`config.mk`:
```
export PLATFORM = asap7
export DESIGN_NAME = bit_unstuff_decoder
export DESIGN_NICKNAME = d
export VERILOG_FILES = /design/src/rtl/bit_unstuff_decoder.sv
export SDC_FILE = /design/constraint.sdc
export NUM_CORES = 1
export LEC_CHECK = 0
export BUFFER_PORTS_ARGS = -buffer_cell BUFx2_ASAP7_75t_R
export CORE_MARGIN = 1
export CORE_UTILIZATION = 50
export CORNER = TC
export DETAILED_ROUTE_END_ITERATION = 8
export PLACE_DENSITY = 0.76
export SLEW_MARGIN = 20
export SYNTH_ARGS = -nofsm -noshare
export SYNTH_HDL_FRONTEND = slang
export SYNTH_SLANG_ARGS = --single-unit
```
`constraint.sdc`:
```
# times in ps, capacitances in fF
create_clock -name clock -period 253 [get_ports clock]
set_input_delay 12.65 -clock clock [delete_from_list [all_inputs] [get_ports clock]]
set_output_delay 12.65 -clock clock [all_outputs]
set_load 3 [all_outputs]
```
`src/rtl/bit_unstuff_decoder.sv`:
```
// Receive-path bit unstuffer: drops the 0 stuffed after every RUN_LEN consecutive 1s,
// flags stuffing violations, marks packet end and counts removed stuff bits per packet.
module bit_unstuff_decoder #(
   parameter int RUN_LEN = 6,
   parameter int CNT_W   = 8
) (
   input  logic             clock,
   input  logic             reset,
   input  logic             in_sending,
   input  logic             in_bit,
   output logic             out_bit,
   output logic             out_valid,
   output logic             stuff_err,
   output logic             pkt_done,
   output logic [CNT_W-1:0] stuff_cnt,
   output logic             busy
);

   localparam int ONES_W = $clog2(RUN_LEN + 1);
   localparam logic [ONES_W-1:0] RUN_MAX = ONES_W'(RUN_LEN);
   localparam logic [CNT_W-1:0]  CNT_MAX = '1;

   typedef enum logic [1:0] {IDLE, RUN, STUFF, ERROR} state_t;

   state_t            state;
   logic [ONES_W-1:0] ones;
   logic [ONES_W-1:0] ones_inc;

   assign ones_inc = ones + ONES_W'(1);

   // Strobes default low every cycle so each one lasts exactly one cycle.
   always_ff @(posedge clock or posedge reset) begin
      if (reset) begin
         state     <= IDLE;
         ones      <= '0;
         out_bit   <= 1'b0;
         out_valid <= 1'b0;
         stuff_err <= 1'b0;
         pkt_done  <= 1'b0;
         stuff_cnt <= '0;
         busy      <= 1'b0;
      end else begin
         out_bit   <= 1'b0;
         out_valid <= 1'b0;
         stuff_err <= 1'b0;
         pkt_done  <= 1'b0;
         if (state == IDLE) begin
            if (in_sending) begin
               // A single bit can never complete a run because RUN_LEN is at least 2.
               stuff_cnt <= '0;
               out_valid <= 1'b1;
               out_bit   <= in_bit;
               ones      <= ONES_W'(in_bit);
               state     <= RUN;
               busy      <= 1'b1;
            end
         end else if (!in_sending) begin
            pkt_done <= 1'b1;
            ones     <= '0;
            state    <= IDLE;
            busy     <= 1'b0;
         end else begin
            case (state)
               RUN: begin
                  out_valid <= 1'b1;
                  out_bit   <= in_bit;
                  if (in_bit) begin
                     ones <= ones_inc;
                     if (ones_inc == RUN_MAX)
                        state <= STUFF;
                  end else begin
                     ones <= '0;
                  end
               end
               STUFF: begin
                  ones <= '0;
                  if (in_bit) begin
                     stuff_err <= 1'b1;
                     state     <= ERROR;
                  end else begin
                     if (stuff_cnt != CNT_MAX)
                        stuff_cnt <= stuff_cnt + CNT_W'(1);
                     state <= RUN;
                  end
               end
               default: begin
                  ones <= '0;
               end
            endcase
         end
      end
   end

endmodule

```
======== Word-level counts from Yosys, hierarchy flattened ========
Cells that the tools add are included.
word-level totals
  memories ................................ 0
  bits of input ports ..................... 4
  latch bits .............................. 0
  bits in read-only memories .............. 0
  RAM bits ................................ 0
  output and inout port bits .............. 13
  logic and storage cells ................. 61
  register bits ........................... 18
operators by class
  reduce and logical (&&, ||, !) cells .... 6
  bitwise gates (word level) .............. 0
  magnitude comparators ................... 0
  muxes and demuxes ....................... 35
  $mul .................................... 0
  div/mod/pow operators ................... 0
  add/sub/neg operators ................... 2
  shift-type cells ........................ 0
  eq/ne operators ......................... 10
operator list
  cell                 number
  $mux 8               6
  $mux 1               17
  $mux 3               5
  $mux 2               6
  $add 8x1->8 const B  1
  $ne 4x4->1 const B   2
  $ne 8x8->1 const B   1
  $reduce_and 4->1     2
  $ne 2x1->1 const B   2
  $ne 4x1->1 const B   1
  $pmux 2 s2           1
  $reduce_bool 2->1    2
  $add 3x1->3 const B  1
  $eq 3x3->1 const B   1
  $eq 2x1->1 const B   1
  $eq 2x2->1 const B   1
  $logic_not 2->1      1
  $ne 2x2->1 const B   1
  $reduce_and 2->1     1

======== Longest topological paths before layout ========
Gate-level depths: netlist of the first run.
  word-level depth ........................ 7
  gate-level depth with buffers ........... 5

======== Worst setup path after synthesis of the first run ========
Ideal clock, no wire load.
  kind .................................... register -> register
  from .................................... register stuff_cnt[1]
  to ...................................... register stuff_cnt[4]
  slack ................................... -20.0 ps
  period minus slack after synthesis ...... 273.0 ps
  required time ........................... 225.2 ps
  arrival time ............................ 245.2 ps
  stages on the path, launching flop included .. 5
  setup time .............................. 27.8 ps
  path through ............................ DFFASRHQNx1 > OR4x2 > OR4x2 > OA211x2 > OAI22x1
between the ends
  longest elaborated chain between the ends .. 6
  elaborated cells on any way between the ends .. 9
RTL lines
  item                    RTL line  source
  start, declared         15        output logic [CNT_W-1:0] stuff_cnt,
  start signal, assigned  82        stuff_cnt <= stuff_cnt + CNT_W'(1);
  $add 8x1->8             82
  $mux 8                  81        if (stuff_cnt != CNT_MAX)
  $mux 8                  77        if (in_bit) begin
  $mux 8                  63        case (state)
  $mux 8                  57        end else if (!in_sending) begin
  $mux 8                  47        if (state == IDLE) begin
Several ways; a longest one is shown, not always the timed one. The select of a mux whose other input is x is not followed.
A chain may end at the register's enable or synchronous reset.

======== Final worst setup path of the first run ========
  from .................................... register stuff_cnt[3]
  to ...................................... register stuff_cnt[2]
between the ends
  longest elaborated chain between the ends .. 3
RTL lines
  item                                RTL line
  $ne 8x8->1                          81
  $reduce_bool 2->1 (no source line)  --
  $reduce_and 4->1 (no source line)   --
Every way passes these cells.

==> results of run 1 <==
-- worst max-delay path: stages (launching register included) --
cell	delay, ps
DFFASRHQNx1_ASAP7_75t_R	67
OR4x2_ASAP7_75t_R	50
OR4x2_ASAP7_75t_R	56
OA211x2_ASAP7_75t_R	44
OAI22x1_ASAP7_75t_R	13
-- Yosys cell counts (2+ instances only) --
master / count / area share (%)
INVx1_ASAP7_75t_R: 20 / 6.2
DFFASRHQNx1_ASAP7_75t_R: 18 / 48
AND2x2_ASAP7_75t_R: 6 / 3.7
OR3x1_ASAP7_75t_R: 6 / 3.7
AND3x1_ASAP7_75t_R: 4 / 2.5
AO21x1_ASAP7_75t_R: 4 / 2.5
BUFx2_ASAP7_75t_R: 4 / 2.1
NAND2x1_ASAP7_75t_R: 4 / 2.5
OA211x2_ASAP7_75t_R: 4 / 3.3
NOR2x1_ASAP7_75t_R: 3 / 1.9
OA21x2_ASAP7_75t_R: 3 / 2.2
OAI21x1_ASAP7_75t_R: 3 / 2.5
OAI22x1_ASAP7_75t_R: 3 / 3.1
AND4x1_ASAP7_75t_R: 2 / 1.5
AND5x1_ASAP7_75t_R: 2 / 1.7
AOI21x1_ASAP7_75t_R: 2 / 1.7
OR4x1_ASAP7_75t_R: 2 / 1.5
OR4x2_ASAP7_75t_R: 2 / 1.7
-- how the worst max path moves through the flow --
stage                                  start                  endpoint  slack [ps]  depth (start not counted)
finish              stuff_cnt[3]$_DFFE_PP0P_  stuff_cnt[2]$_DFFE_PP0P_           6                          4
global route        stuff_cnt[3]$_DFFE_PP0P_  stuff_cnt[4]$_DFFE_PP0P_           1                          4
CTS                 stuff_cnt[1]$_DFFE_PP0P_  stuff_cnt[2]$_DFFE_PP0P_           6                          4
detailed placement  stuff_cnt[1]$_DFFE_PP0P_  stuff_cnt[4]$_DFFE_PP0P_           4                          4
global placement    stuff_cnt[3]$_DFFE_PP0P_  stuff_cnt[4]$_DFFE_PP0P_           7                          4
floorplan           stuff_cnt[1]$_DFFE_PP0P_  stuff_cnt[4]$_DFFE_PP0P_         -20                          4
-- state kept, by name (all words and copies together), names as in the netlist --
register and cells:
ones 3, out_bit 1, pkt_done 1, stuff_err 1, out_valid 1, stuff_cnt 8, busy 1, state 2
-- cell families after synthesis --
group                    Yosys count
buffers and inverters             24
other                              1
flip-flops                        18
adder cells (fa/ha/maj)            1
AND/OR/NAND/NOR                   33
AO/OA/AOI/OAI                     22
XOR/XNOR                           1
-- where the power goes --
group | switching [uW] | leakage [uW] | internal, uW
combinational | 26.6 | 0.00982 | 21.8
sequential | 3.67 | 0.00283 | 63.5
clock | 26.6 | 0.000443 | 25.5
total | 56.9 | 0.0131 | 111
-- per-layer routing --
layer / global-route usage [%] / share of wire [%] / wire length, um / up-vias
M5: 3.57 / 5.3 / 13 / 0
M6: 0 / 0 / 0 / 0
M1: - / - / - / 417
M4: 1.71 / 8.1 / 20 / 12
M2: 13.5 / 35 / 87 / 570
M7: 0 / 0 / 0 / -
M3: 13.0 / 51 / 126 / 59
-- per-stage QoR --
step	hold WS [ps]	setup slack, ps
final	2.84	6.14
after global routing	3.43	1.46
after CTS	2.27	5.56
after detailed placement	42.8	3.92
after global placement	42.6	7.09
after floorplan	15.7	-20.0
-- timing repair --
| item | 4_1_cts | 5_1_grt |
|---|---|---|
| hold buffers | 3 | 0 |
| endpoints found under the setup margin | 0 | 2 |
| setup buffers | 0 | 2 |
| hold endpoints to repair | 14 | 0 |
| resized for setup | 0 | 0 |
-- layout make-up --
type	instances	area (um2)
clock buffers	4	0.394
fillers	139	8.33
inverters	20	0.875
multi-input cells	57	6.04
flip-flops and latches	18	6.82
well taps	38	1.11
tie cells	18	0.787
repair buffers	32	2.52
==> metrics.txt, run 1 <==
# TYPE chip_impl_metric gauge
chip_impl_info{name="critPathKind",value="register to register"} 1
chip_impl_metric{name="post_placement_cell_area",unit="um2"} 17.8
chip_impl_metric{name="number_of_clock_sinks",unit=""} 18
chip_impl_metric{name="worst_ep_arrival_time",unit="ps"} 277
chip_impl_metric{name="worstPathRequired",unit="ps"} 283
chip_impl_metric{name="antenna_left",unit=""} 0
chip_impl_metric{name="max-slew-margin-rel",unit="%"} 52.5
chip_impl_metric{name="post_synth_inst_count",unit=""} 100
chip_impl_metric{name="die_h",unit="um"} 7.30
chip_impl_metric{name="grtUsageTotal",unit="%"} 6.46
chip_impl_metric{name="tightestPinTransition",unit="ps"} 152
chip_impl_metric{name="wl_per_cell",unit="um"} 1.32
chip_impl_metric{name="buffer_ports.inserted",unit=""} 16
chip_impl_metric{name="insertion_delay",unit="ps"} 45
chip_impl_metric{name="clk_skew",unit="ps"} 2.02
chip_impl_metric{name="final-setup-viol-count",unit=""} 0
chip_impl_metric{name="n_antenna_cell",unit=""} 0
chip_impl_metric{name="hold_viol",unit=""} 0
chip_impl_metric{name="clock_h_tree_levels",unit=""} 1
chip_impl_metric{name="vias",unit=""} 1058
chip_impl_metric{name="final_layout_size_suffix_gt1_share",unit="%"} 36.2
chip_impl_metric{name="whs_path_depth",unit=""} 3
chip_impl_metric{name="stdcell_count",unit=""} 187
chip_impl_metric{name="synth_cell_types",unit=""} 26
chip_impl_info{name="clock-root-buffer",value="BUFx2_ASAP7_75t_R"} 1
chip_impl_metric{name="utilization_after_layout",unit="%"} 69.0
chip_impl_info{name="main_combinational_cell_family_by_area_after_synthesis",value="simple AND/OR/NAND/NOR gates"} 1
chip_impl_metric{name="period_share",unit="%"} 97.6
chip_impl_metric{name="report.final.slew_viol_count",unit=""} 0
chip_impl_metric{name="grt_start_max_net_pins",unit=""} 19
chip_impl_metric{name="drt_drc_violations_left",unit=""} 0
chip_impl_info{name="timing.critical_path.to_type",value="register"} 1
chip_impl_metric{name="clk_path_buf_depth",unit=""} 2
chip_impl_info{name="rr_endpoint",value="stuff_cnt[2]$_DFFE_PP0P_"} 1
chip_impl_metric{name="synth-xor-area-share",unit="%"} 1.14
chip_impl_metric{name="die_width",unit="um"} 7.30
chip_impl_info{name="status",value="completed"} 1
chip_impl_info{name="worst_setup_path_start_kind",value="register"} 1
chip_impl_metric{name="syn_area",unit="um2"} 14.1
chip_impl_metric{name="synth_simple_gate_area_share",unit="%"} 22.3
chip_impl_metric{name="postSynthAreaPerCell",unit="um2"} 0.141
chip_impl_metric{name="p_leak",unit="uW"} 0.0131
chip_impl_metric{name="first_pass_iters",unit=""} 4
chip_impl_metric{name="wire_length_of_the_first_global_routing_pass",unit="um"} 427
chip_impl_metric{name="globalplace.congestion",unit=""} 0.495
chip_impl_metric{name="reg2reg_setup_slack",unit="ps"} 6
chip_impl_metric{name="max_freq",unit="MHz"} 4050
chip_impl_metric{name="post_drt_via_cell_ratio",unit=""} 5.66
chip_impl_metric{name="layout-area-overhead-vs-synth",unit="%"} 31.8
chip_impl_metric{name="ys_async_sr_fraction",unit="%"} 100
chip_impl_metric{name="design.core.area",unit="um2"} 26.9
chip_impl_info{name="layout.cells.most_common_list",value="BUFx2_ASAP7_75t_R (22), INVx1_ASAP7_75t_R (20), DFFASRHQNx1_ASAP7_75t_R (18), TIEHIx1_ASAP7_75t_R (18), BUFx3_ASAP7_75t_R (13)"} 1
chip_impl_metric{name="totalWireLength",unit="um"} 247
chip_impl_metric{name="final.setup.tns",unit="ps"} 0
chip_impl_metric{name="yosys.area_share.adder",unit="%"} 0.933
chip_impl_metric{name="design.final.nets",unit=""} 154
chip_impl_metric{name="num_io_pins",unit=""} 17
chip_impl_info{name="min_delay_worst_endpoint",value="stuff_cnt[7]$_DFFE_PP0P_"} 1
chip_impl_metric{name="drv.max_cap_violation_count",unit=""} 0
chip_impl_metric{name="powerDensity",unit="nW/um2"} 9040
chip_impl_metric{name="finish.instance_area",unit="um2"} 18.5
chip_impl_metric{name="dp_hpwl",unit="um"} 184
chip_impl_metric{name="yosysSeqAreaShare",unit="%"} 48.5
chip_impl_metric{name="core.rowCount",unit=""} 19
chip_impl_metric{name="peakVddDrop",unit="mV"} 5.10
chip_impl_info{name="critical_path.reg2reg.startpoint",value="stuff_cnt[3]$_DFFE_PP0P_"} 1
chip_impl_info{name="hold_path_class",value="input port to register"} 1
chip_impl_metric{name="first_global_vias",unit=""} 1006
chip_impl_metric{name="power_after_layout",unit="uW"} 168
chip_impl_metric{name="dp.cells",unit=""} 178
chip_impl_metric{name="dr.first_iter.drc_count",unit=""} 13
chip_impl_metric{name="compound_cell_area_share_of_the_yosys_netlist",unit="%"} 18.5
chip_impl_info{name="grt_setup_unrepaired",value="false"} 1
chip_impl_metric{name="clkSlewWorstSetupHoldPaths",unit="ps"} 33
chip_impl_metric{name="period_needed",unit="ps"} 247
chip_impl_info{name="clock_tree_from_tritoncts",value="built"} 1
chip_impl_info{name="hold_start",value="in_sending"} 1
chip_impl_metric{name="critical_path.max_fanout",unit=""} 7
chip_impl_info{name="final_common_cell",value="BUFx2_ASAP7_75t_R"} 1
chip_impl_metric{name="rr_worst_depth",unit=""} 4
chip_impl_metric{name="die_area",unit="um2"} 53.3
chip_impl_metric{name="grt_overflow",unit=""} 0
chip_impl_info{name="synth_ff_type",value="DFFASRHQNx1_ASAP7_75t_R"} 1
chip_impl_metric{name="synth_warnings",unit=""} 1
chip_impl_metric{name="ys_ff_latch",unit=""} 18
chip_impl_metric{name="cts_buffers",unit=""} 3
chip_impl_metric{name="floorplan.initialDensity",unit="%"} 52.4
(Power assumes the default switching activity.)
==> run 2: changes to the inputs <==
==> constraint.sdc (replaced) <==
# times in ps, capacitances in fF
create_clock -name clock -period 253 [get_ports clock]
set_input_delay 0 -clock clock [delete_from_list [all_inputs] [get_ports clock]]
set_output_delay 0 -clock clock [all_outputs]
set_load 3 [all_outputs]
==> metrics.txt, run 2 (same netlist as run 1, synthesis figures left out) <==
# TYPE chip_impl_metric gauge
chip_impl_metric{name="n_antenna_cell",unit=""} 0
chip_impl_info{name="final_common_cell",value="BUFx2_ASAP7_75t_R"} 1
chip_impl_metric{name="hold_slack",unit="ps"} 2.86
chip_impl_metric{name="period_share",unit="%"} 97.5
chip_impl_metric{name="floorplan.initialDensity",unit="%"} 52.4
chip_impl_metric{name="hold_viol",unit=""} 0
chip_impl_metric{name="worstPathRequired",unit="ps"} 283
chip_impl_info{name="worst_setup_path_start_kind",value="register"} 1
chip_impl_metric{name="post_placement_cell_area",unit="um2"} 17.8
chip_impl_metric{name="die_width",unit="um"} 7.30
chip_impl_metric{name="power_after_layout",unit="uW"} 169
chip_impl_metric{name="largest_register_ffs",unit=""} 8
chip_impl_metric{name="dpl_worst_slack",unit="ps"} 3.92
chip_impl_metric{name="report.final.slew_viol_count",unit=""} 0
chip_impl_metric{name="die_h",unit="um"} 7.30
chip_impl_metric{name="vias",unit=""} 1075
chip_impl_metric{name="insertion_delay",unit="ps"} 45
chip_impl_metric{name="drt_drc_violations_left",unit=""} 0
chip_impl_metric{name="fill_cells",unit=""} 140
chip_impl_metric{name="worst_ep_arrival_time",unit="ps"} 277
chip_impl_metric{name="final-setup-viol-count",unit=""} 0
chip_impl_metric{name="wl_per_cell",unit="um"} 1.32
chip_impl_info{name="layout.cells.most_common_list",value="BUFx2_ASAP7_75t_R (26), INVx1_ASAP7_75t_R (20), DFFASRHQNx1_ASAP7_75t_R (18), TIEHIx1_ASAP7_75t_R (18), BUFx3_ASAP7_75t_R (13)"} 1
chip_impl_metric{name="buffer_ports.inserted",unit=""} 16
chip_impl_info{name="critPathKind",value="register to register"} 1
chip_impl_metric{name="p_leak",unit="uW"} 0.0134
chip_impl_metric{name="tightestPinTransition",unit="ps"} 153
chip_impl_info{name="clock_tree_from_tritoncts",value="built"} 1
chip_impl_metric{name="post_drt_via_cell_ratio",unit=""} 5.63
chip_impl_metric{name="first_global_vias",unit=""} 1014
chip_impl_info{name="clock-root-buffer",value="BUFx2_ASAP7_75t_R"} 1
chip_impl_metric{name="grt_overflow",unit=""} 0
chip_impl_metric{name="dp.cells",unit=""} 178
chip_impl_info{name="timing.critical_path.to_type",value="register"} 1
chip_impl_metric{name="drv.max_cap_violation_count",unit=""} 0
chip_impl_metric{name="layout-area-overhead-vs-synth",unit="%"} 33.9
chip_impl_metric{name="grt_start_max_net_pins",unit=""} 19
chip_impl_metric{name="dr.first_iter.drc_count",unit=""} 20
chip_impl_metric{name="antenna_left",unit=""} 0
chip_impl_metric{name="cts_buffers",unit=""} 3
chip_impl_info{name="regMostFlops",value="stuff_cnt"} 1
chip_impl_metric{name="max-slew-margin-rel",unit="%"} 52.2
chip_impl_metric{name="core.rowCount",unit=""} 19
chip_impl_info{name="grt_setup_unrepaired",value="false"} 1
chip_impl_metric{name="clkSlewWorstSetupHoldPaths",unit="ps"} 33
chip_impl_info{name="reg.largest.list",value="stuff_cnt x8, ones x3, state x2"} 1
chip_impl_info{name="hold_path_class",value="input port to asynchronous set/reset pin"} 1
chip_impl_metric{name="peakVddDrop",unit="mV"} 5.11
chip_impl_metric{name="period_needed",unit="ps"} 247
chip_impl_metric{name="globalplace.congestion",unit=""} 0.495
chip_impl_metric{name="max_freq",unit="MHz"} 4050
chip_impl_info{name="status",value="completed"} 1
chip_impl_metric{name="clk_skew",unit="ps"} 2.16
chip_impl_metric{name="powerDensity",unit="nW/um2"} 8970
chip_impl_metric{name="design.core.area",unit="um2"} 26.9
chip_impl_metric{name="critical_path.max_fanout",unit=""} 7
chip_impl_metric{name="wire_length_of_the_first_global_routing_pass",unit="um"} 433
chip_impl_metric{name="grtUsageTotal",unit="%"} 6.52
chip_impl_metric{name="num_io_pins",unit=""} 17
chip_impl_info{name="cp-startpoint",value="stuff_cnt[3]$_DFFE_PP0P_"} 1
chip_impl_metric{name="stdcell_count",unit=""} 191
chip_impl_metric{name="clk_path_buf_depth",unit=""} 2
chip_impl_metric{name="clock_h_tree_levels",unit=""} 1
chip_impl_metric{name="number_of_clock_sinks",unit=""} 18
chip_impl_metric{name="rr_worst_depth",unit=""} 4
chip_impl_info{name="critical_path.reg2reg.startpoint",value="stuff_cnt[3]$_DFFE_PP0P_"} 1
chip_impl_metric{name="dp_hpwl",unit="um"} 184
chip_impl_metric{name="timing.final.ws_setup",unit="ps"} 6.34
chip_impl_metric{name="finish.instance_area",unit="um2"} 18.8
chip_impl_metric{name="die_area",unit="um2"} 53.3
chip_impl_metric{name="first_pass_iters",unit=""} 4
chip_impl_metric{name="final_layout_size_suffix_gt1_share",unit="%"} 37.9
chip_impl_metric{name="totalWireLength",unit="um"} 252
chip_impl_metric{name="design.final.nets",unit=""} 158
## run 2: changes by cell type in the layout (fill, tap and decap cells not counted), sizes merged
cell  before  now
BUF       36   40
## run 2: layout make-up
cell class | instances | area (um2) | share of cell area (%)
Sequential cell | 18 | 6.82 | 36.2
Timing Repair Buffer | 36 | 2.81 | 14.9
Tie cell | 18 | 0.787 | 4.18
Tap cell | 38 | 1.11 | 5.88
Clock buffer | 4 | 0.394 | 2.09
Multi-Input combinational cell | 57 | 6.04 | 32.0
Inverter | 20 | 0.875 | 4.64
## run 2: path summary, 6_finish.rpt
| check | endpoint | slack (ps) |
|---|---|---|
| min in group clock | ones[0]$_DFFE_PP0P_ | 5 |
| max in group asynchronous | state[1]$_DFFE_PP0P_ | 220 |
| hold reg to reg | stuff_cnt[7]$_DFFE_PP0P_ | 63 |
| setup / recovery | stuff_cnt[2]$_DFFE_PP0P_ | 6 |
| hold / removal | stuff_cnt[2]$_DFFE_PP0P_ | 3 |
| setup reg to reg | stuff_cnt[2]$_DFFE_PP0P_ | 6 |
## run 2: routing by layer
metal | wire length, um | GRT usage, % | up-vias
M7 | 0 | 0 | -
M6 | 0 | 0 | 0
M5 | 12 | 3.57 | 0
M4 | 18 | 1.71 | 13
M3 | 128 | 13.1 | 52
M2 | 91 | 13.6 | 585
M1 | - | - | 425
## run 2: worst max-delay path, cell delays in order, from the launching register on
cell                     delay (ps)
DFFASRHQNx1_ASAP7_75t_R          67
OR4x2_ASAP7_75t_R                50
OR4x2_ASAP7_75t_R                56
OA211x2_ASAP7_75t_R              44
OAI22x1_ASAP7_75t_R              13
## run 2: repair_timing
action,CTS,global route
resized for setup,0,0
endpoints found under the hold margin,25,0
setup buffers,0,2
setup endpoints to repair,0,2
hold buffers,7,0
## run 2: power by group
part | switching, uW | leakage [uW] | internal (uW)
Clock | 26.7 | 0.000443 | 25.5
Sequential | 3.67 | 0.00283 | 63.5
Combinational | 26.9 | 0.0101 | 22.6
Total | 57.3 | 0.0134 | 112
## run 2: stage by stage
step | util, % | TNS, ps
floorplan | - | -65.7
global placement | 66.1 | 0
detailed placement | 66.1 | 0
CTS | 69.5 | 0
global route | 70.1 | 0
finish | 70.1 | 0
